**src/rtl/route_request_queue.sv**
```systemverilog
// Request queue between the router mesh and the Q-learning route engine:
// buffers requests in a FIFO, issues them one at a time and holds each route until acked.
module route_request_queue #(
  parameter int DEPTH   = 4,
  parameter int AW      = 2,
  parameter int TIMEOUT = 255
) (
  input  logic            clk,
  input  logic            reset,
  input  logic            req_valid,
  input  logic [9:0]      req_info,
  output logic            req_full,
  input  logic            q_ready,
  output logic            q_req_en,
  output logic [9:0]      q_req_info,
  input  logic            q_done,
  input  logic [29:0]     q_route,
  output logic            rsp_valid,
  output logic [29:0]     rsp_route,
  output logic [4:0]      rsp_src,
  input  logic            rsp_ack,
  output logic            timeout,
  output logic [AW:0]     occupancy,
  output logic [7:0]      drop_count
);

  localparam logic [1:0] IDLE  = 2'd0;
  localparam logic [1:0] ISSUE = 2'd1;
  localparam logic [1:0] WAIT  = 2'd2;
  localparam logic [1:0] HOLD  = 2'd3;

  localparam logic [AW:0] DEPTH_CNT    = (AW+1)'(DEPTH);
  localparam logic [AW:0] ONE_CNT      = (AW+1)'(1);
  localparam logic [7:0]  TIMEOUT_LAST = 8'(TIMEOUT - 1);

  logic [9:0]    mem [DEPTH];
  logic [AW-1:0] wr_ptr;
  logic [AW-1:0] rd_ptr;
  logic [1:0]    state;
  logic [7:0]    wait_cnt;
  logic [AW:0]   occ_next;

  logic self_addr;
  logic fifo_full;
  logic pop;
  logic push;
  logic drop;

  // A self-addressed request needs no route, so it never enters the queue.
  assign self_addr = (req_info[9:5] == req_info[4:0]);
  assign fifo_full = (occupancy == DEPTH_CNT);
  assign pop       = (state == IDLE) && (occupancy != '0) && q_ready;
  // A pop in the same cycle frees a slot, so a full FIFO can still take a push.
  assign push      = req_valid && !self_addr && (!fifo_full || pop);
  assign drop      = req_valid && !self_addr && fifo_full && !pop;

  always_comb begin
    occ_next = occupancy;
    case ({push, pop})
      2'b10:   occ_next = occupancy + ONE_CNT;
      2'b01:   occ_next = occupancy - ONE_CNT;
      default: occ_next = occupancy;
    endcase
  end

  always_ff @(posedge clk or posedge reset) begin
    if (reset) begin
      for (int i = 0; i < DEPTH; i++) begin
        mem[i] <= '0;
      end
      wr_ptr     <= '0;
      rd_ptr     <= '0;
      occupancy  <= '0;
      req_full   <= 1'b0;
      drop_count <= '0;
    end else begin
      if (push) begin
        mem[wr_ptr] <= req_info;
        wr_ptr      <= wr_ptr + 1'b1;
      end
      if (pop) begin
        rd_ptr <= rd_ptr + 1'b1;
      end
      occupancy <= occ_next;
      req_full  <= (occ_next == DEPTH_CNT);
      if (drop && (drop_count != 8'hFF)) begin
        drop_count <= drop_count + 8'd1;
      end
    end
  end

  always_ff @(posedge clk or posedge reset) begin
    if (reset) begin
      state      <= IDLE;
      wait_cnt   <= '0;
      q_req_en   <= 1'b0;
      q_req_info <= '0;
      rsp_valid  <= 1'b0;
      rsp_route  <= '0;
      rsp_src    <= '0;
      timeout    <= 1'b0;
    end else begin
      q_req_en <= 1'b0;
      timeout  <= 1'b0;
      case (state)
        IDLE: begin
          if (pop) begin
            q_req_info <= mem[rd_ptr];
            q_req_en   <= 1'b1;
            state      <= ISSUE;
          end
        end
        ISSUE: begin
          wait_cnt <= '0;
          state    <= WAIT;
        end
        WAIT: begin
          // A route arriving on the last allowed cycle still counts.
          if (q_done) begin
            rsp_route <= q_route;
            rsp_src   <= q_req_info[9:5];
            rsp_valid <= 1'b1;
            state     <= HOLD;
          end else if (wait_cnt == TIMEOUT_LAST) begin
            timeout <= 1'b1;
            state   <= IDLE;
          end else begin
            wait_cnt <= wait_cnt + 8'd1;
          end
        end
        HOLD: begin
          if (rsp_ack) begin
            rsp_valid <= 1'b0;
            state     <= IDLE;
          end
        end
        default: state <= IDLE;
      endcase
    end
  end

endmodule
```
**config.mk**
```make
export PLATFORM = ihp-sg13g2
export DESIGN_NAME = route_request_queue
export DESIGN_NICKNAME = d
export VERILOG_FILES = /design/src/rtl/route_request_queue.sv
export SDC_FILE = /design/constraint.sdc
export NUM_CORES = 1
export LEC_CHECK = 0
export BUFFER_PORTS_ARGS = -buffer_cell sg13g2_buf_4
export CORE_MARGIN = 20
export CORE_UTILIZATION = 55
export DETAILED_ROUTE_END_ITERATION = 7
export PLACE_DENSITY = 0.82
export REMOVE_ABC_BUFFERS = 1
export SLEW_MARGIN = 20
export SYNTH_ARGS = -nofsm -noshare
export SYNTH_HDL_FRONTEND = slang
export SYNTH_SLANG_ARGS = --single-unit
```
**constraint.sdc**
```tcl
create_clock -name clk -period 4.05 [get_ports clk]
set_clock_uncertainty 0.05 [all_clocks]
set_input_delay 0.6075 -clock clk [delete_from_list [all_inputs] [get_ports clk]]
set_output_delay 0.6075 -clock clk [all_outputs]
set_load 0.05 [all_outputs]
```
Yosys cells after proc, flatten, opt, wreduce, memory -nomap -nowiden
Cells that the tools add are included.
{"block": "op_classes", "add_sub_neg": 6, "magnitude_cmp": 3, "eq_ne": 16, "mux": 23, "n_bitwise": 2, "reduce_logical": 21}
{"operator": "40-bit bitwise mux", "n": 1}
{"operator": "10-bit 2-to-1 mux", "n": 3}
{"operator": "10-bit binary-select mux with 2-bit select", "n": 1}
{"operator": "10-bit demux with 2-bit select", "n": 1}
{"operator": "8-bit by 1-bit adder with 8-bit output (second input constant)", "n": 2}
{"operator": "8-bit 2-to-1 mux", "n": 2}
{"operator": "8-bit one-hot mux with 2 select lines", "n": 1}
{"operator": "2-bit inequality test (second input constant)", "n": 5}
{"operator": "3-bit AND reduction", "n": 3}
{"operator": "8-bit equality test (second input constant)", "n": 1}
{"operator": "1-bit logical AND", "n": 8}
{"operator": "2-bit 2-to-1 mux", "n": 4}
{"operator": "8-bit inequality test (second input constant)", "n": 1}
{"operator": "2-bit one-hot mux with 4 select lines", "n": 1}
{"operator": "1-bit 2-to-1 mux", "n": 7}
{"operator": "2-bit equality test (second input constant)", "n": 3}
{"operator": "3-bit equality test (second input constant)", "n": 2}
{"operator": "3-bit >= comparator (second input constant)", "n": 2}
{"operator": "2-bit inverter with 3-bit output", "n": 2}
{"operator": "3-bit one-hot mux with 2 select lines", "n": 1}
{"operator": "5-bit equality test", "n": 1}
{"operator": "2-bit by 1-bit adder with 2-bit output (second input constant)", "n": 2}
{"operator": "2-bit by 1-bit equality test with 1-bit output (second input constant)", "n": 2}
{"operator": "2-bit AND reduction", "n": 2}
{"operator": "other kinds (10)", "n": 13}
{"block": "word_totals", "regBits": 114, "input_bits": 46, "out_inout_bits": 60, "elab_cells": 88}

Logic depth before layout (Yosys ltp)
Gate-level depths: netlist of run 1.
{"block": "logic_depth", "word_depth": 8, "mapped_depth": 8, "depth_no_buf": 5}

Least setup slack after synthesis of run 1
Ideal clock, no wire load.
{"block": "synth_timing", "kind": "input to register", "from": "input port req_info[1]", "to": "register mem[0] (netlist name)", "setup_ns": 0.122, "arrival_ns": 1.404, "required_ns": 3.878, "setup_slack_ns": 2.474, "cell_stages": 7, "path_buffers": 2, "cell_sequence": "xor2_1 -> nor3_1 -> a21oi_1 -> buf_2 -> nand4_1 -> buf_4 -> mux2_1"}
{"block": "synth_via", "elab_chain_cells": 4}
{"element": "start, declared", "line_no": "11", "text": "input logic [9:0] req_info,"}
{"element": "5-bit equality test", "line_no": "50", "text": "assign self_addr = (req_info[9:5] == req_info[4:0]);"}
{"element": "1-bit logical NOT", "line_no": "54", "text": "assign push = req_valid && !self_addr && (!fifo_full || pop);"}
{"element": "1-bit logical AND (2 in a row)", "line_no": "54"}
{"element": "end signal, assigned by index", "line_no": "78", "text": "mem[wr_ptr] <= req_info;"}
{"element": "end, declared", "line_no": "36", "text": "logic [9:0] mem [DEPTH];"}
Every way passes these cells.
A chain may end at the register's enable or synchronous reset.

Worst setup path after layout of run 1
{"block": "layout_timing", "from": "register occupancy[1]", "to": "register occupancy[0]"}
{"block": "layout_via", "elab_chain_cells": 7, "elab_cells_between_ends": 10, "cone_classes": "eq/ne (3); mux (1); reduce/logical (6)"}
{"element": "start, declared", "line_no": "23", "text": "output logic [AW:0] occupancy,"}
{"element": "start signal, assigned", "line_no": "84", "text": "occupancy <= occ_next;"}
{"element": "3-bit nonzero test (*)", "line_no": "52", "text": "assign pop = (state == IDLE) && (occupancy != '0) && q_ready;"}
{"element": "1-bit logical AND (*) (2 in a row)", "line_no": "52"}
{"element": "net pop", "line_no": "45", "text": "logic pop;"}
{"element": "1-bit logical OR", "line_no": "54"}
{"element": "1-bit logical AND", "line_no": "54"}
{"element": "2-bit by 1-bit equality test with 1-bit output or 2-bit equality test (tied branches)", "line_no": "59", "text": "case ({push, pop})"}
{"element": "3-bit one-hot mux with 2 select lines (*)", "line_no": "59"}
{"element": "net occ_next[0]", "line_no": "41", "text": "logic [AW:0] occ_next;"}
The timed path passes the listed nets; every way through them passes the cells marked *.

==> impl_summary.txt, run 1 <==
----------------------------------------------------
[Run status]
  Run status ... complete, but fails checks
  Violated checks ... max-fanout violations

[Synthesis]
  Share of the synthesized area in compound gates (AO/OA/AOI/OAI) ... 3.285%
  Main area contributors after synthesis ... sg13g2_dfrbpq_1 61%, sg13g2_mux2_1 18%, sg13g2_mux4_1 4.1%
  Sequential-to-total area share from yosys stat ... 60.56%
  Count of mapped cells out of synthesis ... 376
  Most frequently used cell type in the post-synthesis netlist ... sg13g2_dfrbpq_1
  Main combinational cell family by area after synthesis ... multiplexers
  Post-synthesis cell area ... 9223 um^2
  Synthesized-area fraction occupied by and/or/nand/nor cells ... 7.830%
  Flip-flop and latch count after synthesis ... 114
  Mean instance size in the synthesized netlist ... 24.53 um^2
  Synth unique cells ... 32
  Leading post-synthesis cells by instance count ... 114 x sg13g2_dfrbpq_1, 93 x sg13g2_mux2_1, 14 x sg13g2_o21ai_1
  Xor-xnor portion of the synthesized cell area ... 2.203%
  Dominant register cell in the synthesized netlist ... sg13g2_dfrbpq_1
  Cell taking the most area after synthesis ... sg13g2_dfrbpq_1
  Multiplexer share of the synthesized area ... 22.64%
  YS warnings ... 1
  Share of the synthesized area in the top cell type ... 60.56%

[Setup path]
  Largest fanout on the critical path ... 8
  Worst EP required ... 4.29 ns
  Element type at the critical path end ... register
  Startpoint types ... register
  Data arrival time of the critical path ... 1.86 ns
  CP Class ... register to register

[Timing]
  Final hold viol count ... 0
  Max Freq ... 615.6 MHz
  Final Cycle Share ... 40.11%
  RSZ-0062 raised after global routing ... false
  Worst relative slew slack ... 81.75%
  Final TNS setup ... 0 ns
  Crit path time final ... 1.625 ns
  Max Slew Vio Count ... 0
  Pins over their fanout limit ... 1
  Transition time of the tightest slew-check pin ... 0.4576 ns
  Final setup vio count ... 0
  Hold slack final ... 0.2486 ns

[Drt]
  DR WL Metal4 ... 249 um
  Wire length per cell ... 30.42 um
  Sum of routed wire length over all layers ... 16,880 um
  Detailed Routing Iterations Pass 1 ... 4
  Amount of wire on Metal3 after detailed routing ... 8195 um
  Via Count ... 3,435
  Topmost layer with routed signal wires ... Metal4
  Routed Metal2 length ... 8437 um
  Violation count after the first detailed-routing iteration ... 220
  Antenna viol nets, final ... 0
  Remaining DRCs ... 0
  Drt via density ... 6.189

[Clock tree]
  Insertion delay to the later sink of the worst-skew pair ... 0.42 ns
  Number of buffers added for setup after CTS ... 0
  Number of clock sinks ... 114
  Clock edge transition at the registers on the reported setup and hold paths ... 0.04 ns
  Count of hold-fix buffers inserted at cts ... 0
  Buffer cell driving the clock tree root ... sg13g2_buf_4
  Deepest clock path buffer count ... 3
  Post-cts gate resize count ... 0
  H-tree depth ... 5
  CTS tree ... done
  CTS Buf Count ... 49

[Floorplanning]
  Number of placement rows ... 33
  N_taps ... 0
  Starting Density ... 57.26%
  Core area ... 16,110 um^2
  # IOs ... 106
  Horizontal die dimension ... 169.5 um
  Overall die height ... 169.5 um
  Area enclosed by the die boundary ... 28,730 um^2

[Global route]
  Grt ovf ... 0
  Overall track demand over capacity in global routing ... 8.104%
  Pin count of the biggest net entering global routing ... 17
  Number of antenna violations at the first check in global routing ... 0
  Wire length of the first global-routing pass ... 26,290 um
  Via count of the first global-routing pass ... 3,752

[Worst hold path]
  Worst hold path type ... register to register

[Place]
  Dpl hpwl ... 12,520 um
  RD Place Congestion ... 0.5764
  Port buffer count ... 105

[Final layout]
  Fraction of final layout cells with drive strength greater than 1 ... 28.83%
  Number of nets in the finished design ... 589
  Antenna cell count ... 0
  Synthesis-to-layout area growth ... 26.72%

[Run]
  # Max-Cap Violations ... 0

[Power]
  Pwr/cell area ... 427.0 nW/um^2
  Worst vdd ir ... 5564 uV
  Leak pwr ... 382.7 nW

----------------------------------------------------
==> registers in the layout, indices dropped and copies added (netlist names), 2 cells and up <==
register,flops
rsp_src,5
wait_cnt,8
wr_ptr,2
q_req_info,10
drop_count,8
state,2
rd_ptr,2
rsp_route,30
mem,40
occupancy,3
==> placed cells by master, fill, tap and decap left out <==
cell type,count
sg13g2_or2_1,1
sg13g2_xnor2_1,7
sg13g2_or3_1,2
sg13g2_nor2b_2,1
sg13g2_nand3_1,8
sg13g2_nand4_1,11
sg13g2_nor4_1,6
sg13g2_dfrbpq_1,114
sg13g2_o21ai_1,14
sg13g2_and2_1,4
sg13g2_a21o_1,5
sg13g2_or2_2,1
sg13g2_inv_1,25
sg13g2_nor2_1,8
sg13g2_and4_1,3
sg13g2_nor3_1,9
sg13g2_nor3_2,1
sg13g2_nor2_2,1
sg13g2_nor2b_1,3
sg13g2_nand2_2,1
sg13g2_nand2_1,13
sg13g2_mux2_1,93
sg13g2_nand2b_1,3
sg13g2_a22oi_1,2
sg13g2_a21oi_1,10
sg13g2_buf_8,16
sg13g2_buf_4,138
sg13g2_mux4_1,10
sg13g2_mux2_2,1
sg13g2_xor2_1,7
sg13g2_buf_1,37
==> metal layers <==
layer	up-vias	global-route usage [%]
Metal2	1588	19.52
Metal4	0	0.01605
Metal3	52	13.57
Metal5	-	0
Metal1	1795	-
==> worst max-delay path, stage by stage (launching register included) <==
cell and delay [ns]:
sg13g2_dfrbpq_1 0.26, sg13g2_or3_1 0.13, sg13g2_nand3_1 0.38, sg13g2_buf_1 0.29, sg13g2_inv_1 0.18, sg13g2_xnor2_1 0.13
sg13g2_a22oi_1 0.07
==> power by group <==
group	switching, mW	internal (mW)
registers	0.245	2.23
clock network	0.345	0.595
logic	0.795	0.775
==> cells by family (layout without fill, tap and decap cells) <==
logic type	after synthesis	after routing
muxes	104	104
and+or+nand+nor	76	76
DFF	114	114
buffers and inverters	37	216
xor gates and xnor gates	14	14
AOI/OAI and AO/OA	31	31
==> path summary, 6_finish.rpt <==
path	start	slack [ns]	cells past startpoint	end
worst min-delay path	drop_count[4]$_DFFE_PP0P_	0.25	1	drop_count[4]$_DFFE_PP0P_
min in group asynchronous	reset	0.36	2	rsp_src[3]$_DFFE_PP0P_
max in group asynchronous	reset	2.56	7	q_req_info[2]$_DFFE_PP0P_
worst max-delay path	occupancy[1]$_DFF_PP0_	2.43	6	occupancy[0]$_DFF_PP0_
worst min register to register	drop_count[4]$_DFFE_PP0P_	0.25	1	drop_count[4]$_DFFE_PP0P_
worst max register to register	occupancy[1]$_DFF_PP0_	2.43	6	occupancy[0]$_DFF_PP0_
==> metrics by stage <==
| step | total power, mW | util [%] | cells | worst slack [ns] | area (um^2) |
|---|---|---|---|---|---|
| 2_1_floorplan | 3.530 | - | 350 | 1.229 | 8961 |
| 3_3_place_gp | 4.028 | 66.77 | 492 | 2.105 | 10750 |
| 3_5_place_dp | 4.068 | 66.77 | 492 | 2.069 | 10750 |
| 5_1_grt | 5.184 | 72.56 | 555 | 2.293 | 11690 |
| 6_report | 4.990 | 72.56 | 555 | 2.425 | 11690 |
| 4_1_cts | 5.017 | 72.56 | 555 | 2.426 | 11690 |
==> layout make-up <==
cell class              count  area (um^2)
inverters                  11        59.88
clock buffers              49        856.4
multi-input cells         225         3317
fillers                   637         4420
repair buffers            142         1793
clock inverters            14        76.20
flip-flops and latches    114         5585
(Power assumes the default switching activity.)
==> inputs of run 2 (changes only) <==
--- a/config.mk
+++ b/config.mk
@@ -7,9 +7,9 @@
 export LEC_CHECK = 0
 export BUFFER_PORTS_ARGS = -buffer_cell sg13g2_buf_4
 export CORE_MARGIN = 20
-export CORE_UTILIZATION = 55
+export CORE_UTILIZATION = 50
 export DETAILED_ROUTE_END_ITERATION = 7
-export PLACE_DENSITY = 0.82
+export PLACE_DENSITY = 0.78
 export REMOVE_ABC_BUFFERS = 1
 export SLEW_MARGIN = 20
 export SYNTH_ARGS = -nofsm -noshare
==> constraint.sdc (replaced) <==
create_clock -name clk -period 1.39 [get_ports clk]
set_clock_uncertainty 0.05 [all_clocks]
set_input_delay 0.2085 -clock clk [delete_from_list [all_inputs] [get_ports clk]]
set_output_delay 0.2085 -clock clk [all_outputs]
set_load 0.05 [all_outputs]
==> run 2 against run 1 <==
Compared with the run above: the flow still finishes with violations (max-fanout violations); register-to-register slack lost 2.3 ns; final cell count grew 10%; wire length grew 11%; combinational power grew to 3.1 times the previous value; hold slack lost 0.20 ns; core utilization shrank 2.1 points; flip-flop and latch count is the same; first-iteration DRC count shrank 3.6%; clock power grew to 2.9 times the previous value; setup slack lost 2.4 ns; count of clock-buffer cells in the layout is the same; cell area grew 8.0%; highest routed layer unchanged.
==> impl_summary.txt, run 2 (synthesis gave the netlist of run 1 again) <==
----------------------------------------------------
[Run]
  # Max-Cap Violations ... 0

[Clock tree]
  Clock edge transition at the registers on the reported setup and hold paths ... 0.03 ns
  Insertion delay to the later sink of the worst-skew pair ... 0.42 ns
  CTS Buf Count ... 49
  Buffer cell driving the clock tree root ... sg13g2_buf_4
  Number of clock sinks ... 114
  Deepest clock path buffer count ... 3
  H-tree depth ... 5
  CTS tree ... done

[Timing]
  Crit path time final ... 1.332 ns
  Pins over their fanout limit ... 1
  Final TNS setup ... 0 ns
  Max Freq ... 751.0 MHz
  Hold slack final ... 0.05124 ns
  RSZ-0062 raised after global routing ... false
  Transition time of the tightest slew-check pin ... 0.3098 ns
  Final Cycle Share ... 95.79%
  Final setup vio count ... 0
  Max Slew Vio Count ... 0
  PnR worst setup slack ... 0.05850 ns
  Final hold viol count ... 0
  Worst relative slew slack ... 87.65%

[Setup path]
  Path depth of the worst reg2reg path ... 6
  CP Class ... primary input to register
  Worst EP required ... 1.64 ns
  Critical Path, Cell by Cell ... dlygate4sd3_1 -> buf_4 -> xor2_1 -> nor3_1 -> a21o_2 -> nor4_1 -> mux2_1
  Cell at the slowest stage of the critical path ... sg13g2_dlygate4sd3_1
  Startpoint types ... primary input
  Element type at the critical path end ... register
  Largest fanout on the critical path ... 7
  Crit path largest cell delay ... 0.36 ns
  Data arrival time of the critical path ... 1.58 ns

[Power]
  Leak pwr ... 460.7 nW
  Pwr/cell area ... 1171 nW/um^2
  Worst vdd ir ... 11,560 uV

[Global route]
  Most heavily used metal layer in global routing ... Metal2
  Grt Metal4 use ... 0%
  Overall track demand over capacity in global routing ... 8.146%
  Grt ovf ... 0
  Pin count of the biggest net entering global routing ... 17
  Via count of the first global-routing pass ... 4,067
  Number of antenna violations at the first check in global routing ... 0
  Metal3 demand-to-capacity share in global routing ... 12.56%
  Metal2 routing resource usage after global routing ... 21.02%
  Wire length of the first global-routing pass ... 28,650 um

[Place]
  Port buffer count ... 105
  RD Place Congestion ... 0.5691
  Placed cells ... 507
  Setup slack after placement ... 0.02527 ns
  Dpl hpwl ... 12,660 um

[Floorplanning]
  Horizontal die dimension ... 175.8 um
  Area enclosed by the die boundary ... 30,910 um^2
  Core area ... 17,910 um^2
  N_taps ... 0
  Overall die height ... 175.8 um
  # IOs ... 106
  Starting Density ... 51.50%
  Number of placement rows ... 35

[Final layout]
  Post-layout utilization of the core ... 70.51%
  Synthesis-to-layout area growth ... 36.91%
  Filler cell count in the final layout ... 702
  Fraction of final layout cells with drive strength greater than 1 ... 30.39%
  Leading cell type in the layout, fill and taps excluded ... sg13g2_buf_4
  Number of nets in the finished design ... 646
  Number of standard cells in the layout, taps in and fillers out ... 612
  Antenna cell count ... 0
  Register with the most flip-flops ... mem
  Commonest cells after routing, fill and taps aside ... 143 x sg13g2_buf_4, 114 x sg13g2_dfrbpq_1, 93 x sg13g2_mux2_1
  Largest registers ... mem: 40 flops, rsp_route: 30 flops, q_req_info: 10 flops
  Flip-flop count of the largest register, all copies and words added ... 40

[Drt]
  Drt via density ... 6.070
  Routed Metal2 length ... 10,310 um
  DR WL Metal4 ... 175 um
  Antenna viol nets, final ... 0
  Via Count ... 3,715
  Remaining DRCs ... 0
  Wire length per cell ... 30.65 um
  Sum of routed wire length over all layers ... 18,760 um
  Detailed Routing Iterations Pass 1 ... 4
  Amount of wire on Metal3 after detailed routing ... 8272 um
  Violation count after the first detailed-routing iteration ... 212

[Worst hold path]
  Worst hold path type ... primary input to register
  Depth of the worst hold-timing path ... 4

[Run status]
  Run status ... complete, but fails checks
  Violated checks ... max-fanout violations

----------------------------------------------------
## run 2: repair_timing
action,in CTS,in global routing
setup endpoints to repair,0,6
hold endpoints to repair,72,0
resized for setup,0,3
hold buffers,42,0
setup buffers,0,0
## run 2: where the power goes
group	internal [mW]	switching, mW	total (mW)
Sequential	6.51	0.687	7.20
Combinational	2.40	2.43	4.83
Clock	1.73	1.03	2.76
## run 2: metal layers
| metal | part of all wire [%] | up-vias |
|---|---|---|
| Metal1 | - | 1913 |
| Metal2 | 55 | 1755 |
| Metal3 | 44 | 47 |
| Metal4 | 0.93 | 0 |
| Metal5 | 0 | - |
## run 2: worst paths after layout
check	start	endpoint	slack [ns]
worst max-delay path	req_info[8]	drop_count[6]$_DFFE_PP0P_	0.06
worst min-delay path	q_ready	req_full$_DFF_PP0_	0.05
worst max register to register	occupancy[2]$_DFF_PP0_	drop_count[4]$_DFFE_PP0P_	0.09
worst min register to register	drop_count[4]$_DFFE_PP0P_	drop_count[4]$_DFFE_PP0P_	0.25
max in group asynchronous	reset	mem[14]$_DFFE_PP0P_	0.79
min in group asynchronous	reset	rsp_route[10]$_DFFE_PP0P_	0.13
## run 2: per-stage QoR
stage          cell area (um^2)  power (mW)
2_1_floorplan              8961       10.28
3_3_place_gp              10990       11.86
3_5_place_dp              10990       11.95
4_1_cts                   12610       14.80
5_1_grt                   12630       15.38
6_report                  12630       14.79
## run 2: critical path: cells and delay by family
family                 cells  cell delay, ns
buffers and inverters      2            0.47
AO/OA/AOI/OAI              1            0.21
multiplexers               1            0.22
XOR/XNOR                   1            0.12
AND/OR/NAND/NOR            2            0.35
## run 2: layout make-up
class	instances	area, um^2	share of cell area, %
clock inverter	14	76.20	0.6035
multi-input combinational	225	3335	26.41
inverter	11	59.88	0.4742
sequential	114	5585	44.23
clock buffer	49	856.4	6.783
timing repair buffer	199	2714	21.50
==> inputs of run 3 (changes only) <==
--- a/config.mk
+++ b/config.mk
@@ -6,10 +6,10 @@
 export NUM_CORES = 1
 export LEC_CHECK = 0
 export BUFFER_PORTS_ARGS = -buffer_cell sg13g2_buf_4
-export CORE_MARGIN = 20
-export CORE_UTILIZATION = 50
+export CORE_MARGIN = 22
+export CORE_UTILIZATION = 55
 export DETAILED_ROUTE_END_ITERATION = 7
-export PLACE_DENSITY = 0.78
+export PLACE_DENSITY = 0.82
 export REMOVE_ABC_BUFFERS = 1
 export SLEW_MARGIN = 20
 export SYNTH_ARGS = -nofsm -noshare
==> constraint.sdc (replaced) <==
create_clock -name clk -period 1.5 [get_ports clk]
set_clock_uncertainty 0.05 [all_clocks]
set_input_delay 0.225 -clock clk [delete_from_list [all_inputs] [get_ports clk]]
set_output_delay 0.225 -clock clk [all_outputs]
set_load 0.05 [all_outputs]
==> run 3 against run 2 <==
Compared with the run above: the run still ends with max-fanout violations unresolved; critical path depth rose by 1; total power decreased by 7.0%; core utilization increased by 4.9 points; critical endpoint is now mem[28]$_DFFE_PP0P_; largest cell class unchanged; final cell count unchanged; via count rose by 0.75%; register-to-register slack improved by 0.04 ns; non-clock buffer count stayed put; combinational power fell by 7.0%.
==> impl_summary.txt, run 3 (synthesis gave the netlist of run 1 again) <==
----------------------------------------------------
[Setup path]
  Worst EP required ... 1.75 ns
  CP Class ... primary input to register
  Endpoint of the worst-slack reg-to-reg timing path ... mem[9]$_DFFE_PP0P_
  Largest fanout on the critical path ... 7
  Startpoint types ... primary input
  Data arrival time of the critical path ... 1.73 ns
  End point of the critical path ... mem[28]$_DFFE_PP0P_
  Reg2Reg Launch Point ... occupancy[2]$_DFF_PP0_
  Element type at the critical path end ... register
  Reg2Reg Setup Slack ... 0.13 ns
  Path depth of the worst reg2reg path ... 7
  Start point of the critical path ... req_info[3]

[Timing]
  Pins over their fanout limit ... 1
  Crit path time final ... 1.480 ns
  Max Freq ... 675.6 MHz
  Final hold viol count ... 0
  Final Cycle Share ... 98.68%
  Max Slew Vio Count ... 0
  Transition time of the tightest slew-check pin ... 0.3584 ns
  Final TNS setup ... 0 ns
  Worst relative slew slack ... 85.71%
  Final setup vio count ... 0
  PnR worst setup slack ... 0.01981 ns

[Drt]
  Violation count after the first detailed-routing iteration ... 122
  Via Count ... 3,743
  DR WL Metal4 ... 219 um
  Detailed Routing Iterations Pass 1 ... 4
  Topmost layer with routed signal wires ... Metal4
  Remaining DRCs ... 0
  Wire length per cell ... 31.67 um
  Sum of routed wire length over all layers ... 19,380 um
  Drt via density ... 6.116
  Routed Metal2 length ... 10,750 um
  Antenna viol nets, final ... 0
  Amount of wire on Metal3 after detailed routing ... 8419 um

[Final layout]
  Antenna cell count ... 0
  Number of standard cells in the layout, taps in and fillers out ... 612
  Leading cell type in the layout, fill and taps excluded ... sg13g2_buf_4
  Commonest cells after routing, fill and taps aside ... 140 x sg13g2_buf_4, 114 x sg13g2_dfrbpq_1, 93 x sg13g2_mux2_1
  Largest registers ... mem: 40 flops, rsp_route: 30 flops, q_req_info: 10 flops
  Filler cell count in the final layout ... 612
  Synthesis-to-layout area growth ... 35.73%
  Fraction of final layout cells with drive strength greater than 1 ... 28.76%
  Number of nets in the finished design ... 646
  Flip-flop count of the largest register, all copies and words added ... 40
  Register with the most flip-flops ... mem

[Floorplanning]
  Core area ... 16,590 um^2
  Starting Density ... 55.58%
  Horizontal die dimension ... 173.5 um
  # IOs ... 106
  Area enclosed by the die boundary ... 30,100 um^2
  Overall die height ... 173.5 um
  Number of placement rows ... 34
  N_taps ... 0

[Run status]
  Run status ... complete, but fails checks
  Violated checks ... max-fanout violations

[Clock tree]
  H-tree depth ... 5
  Clock edge transition at the registers on the reported setup and hold paths ... 0.04 ns
  Insertion delay to the later sink of the worst-skew pair ... 0.42 ns
  CTS tree ... done
  CTS Buf Count ... 49
  Number of clock sinks ... 114
  Deepest clock path buffer count ... 3
  Buffer cell driving the clock tree root ... sg13g2_buf_4

[Global route]
  Overall track demand over capacity in global routing ... 8.900%
  Number of antenna violations at the first check in global routing ... 0
  Grt ovf ... 0
  Pin count of the biggest net entering global routing ... 17
  Via count of the first global-routing pass ... 4,184
  Wire length of the first global-routing pass ... 30,340 um

[Power]
  Leak pwr ... 380.3 nW
  Pwr/cell area ... 1098 nW/um^2
  Worst vdd ir ... 15,180 uV

[Worst hold path]
  Min-Delay Startpoint ... rsp_ack
  Worst hold path type ... primary input to register

[Place]
  Port buffer count ... 105
  Dpl hpwl ... 13,070 um
  Setup slack after placement ... -0.06579 ns
  Placed cells ... 507
  RD Place Congestion ... 0.5945

[Run]
  # Max-Cap Violations ... 0

----------------------------------------------------
-- run 3: where the power goes --
| group | internal [mW] | total [mW] | switching (mW) |
|---|---|---|---|
| clock network | 1.61 | 2.58 | 0.973 |
| logic | 2.21 | 4.49 | 2.29 |
| registers | 6.03 | 6.67 | 0.643 |
| total | 9.85 | 13.7 | 3.90 |
-- run 3: layout make-up --
type                            count  area, um^2  share of cell area (%)
Multi-Input combinational cell    225        3328                   26.58
Clock buffer                       49       856.4                   6.842
Clock inverter                     14       76.20                  0.6088
Timing Repair Buffer              199        2613                   20.87
Sequential cell                   114        5585                   44.62
Inverter                           11       59.88                  0.4783
-- run 3: metal layers --
layer	vias to the layer above	track usage, %
Metal3	45	13.68
Metal1	1904	-
Metal4	0	0
Metal2	1794	23.03
Metal5	-	0
-- run 3: worst min-delay path by stage --
stage | end | slack (ns) | depth (start not counted)
3_3_place_gp | drop_count[4]$_DFFE_PP0P_ | 0.23 | 1
6_report | state[1]$_DFFE_PP0P_ | 0.03 | 4
5_1_grt | state[0]$_DFFE_PP0P_ | 0.01 | 3
3_5_place_dp | drop_count[4]$_DFFE_PP0P_ | 0.23 | 1
2_1_floorplan | wr_ptr[1]$_DFFE_PP0P_ | 0.23 | 1
4_1_cts | state[1]$_DFFE_PP0P_ | 0.01 | 4
-- run 3: metrics by stage --
stage / power [mW] / hold WS [ns] / instance area, um^2 / utilization (%)
floorplan: 9.530 / 0.2308 / 8961 / -
global placement: 10.95 / 0.2317 / 10910 / 65.74
detailed placement: 11.07 / 0.2339 / 10910 / 65.74
CTS: 13.72 / 0.01294 / 12480 / 75.20
global route: 14.30 / 0.01309 / 12520 / 75.43
finish: 13.75 / 0.03000 / 12520 / 75.43
-- run 3: critical path, stage by stage --
cell                  delay [ns]
sg13g2_dlygate4sd3_1        0.35
sg13g2_buf_4                0.11
sg13g2_xor2_1               0.10
sg13g2_nor3_1               0.07
sg13g2_a21oi_1              0.18
sg13g2_nand4_1              0.37
sg13g2_buf_8                0.18
sg13g2_mux2_1               0.14
-- run 3: repair_timing --
item | CTS | global route
setup endpoints to repair | 0 | 19
hold buffers | 39 | 0
endpoints found under the hold margin | 63 | 0
gates resized for setup | 0 | 3
setup buffers | 0 | 3
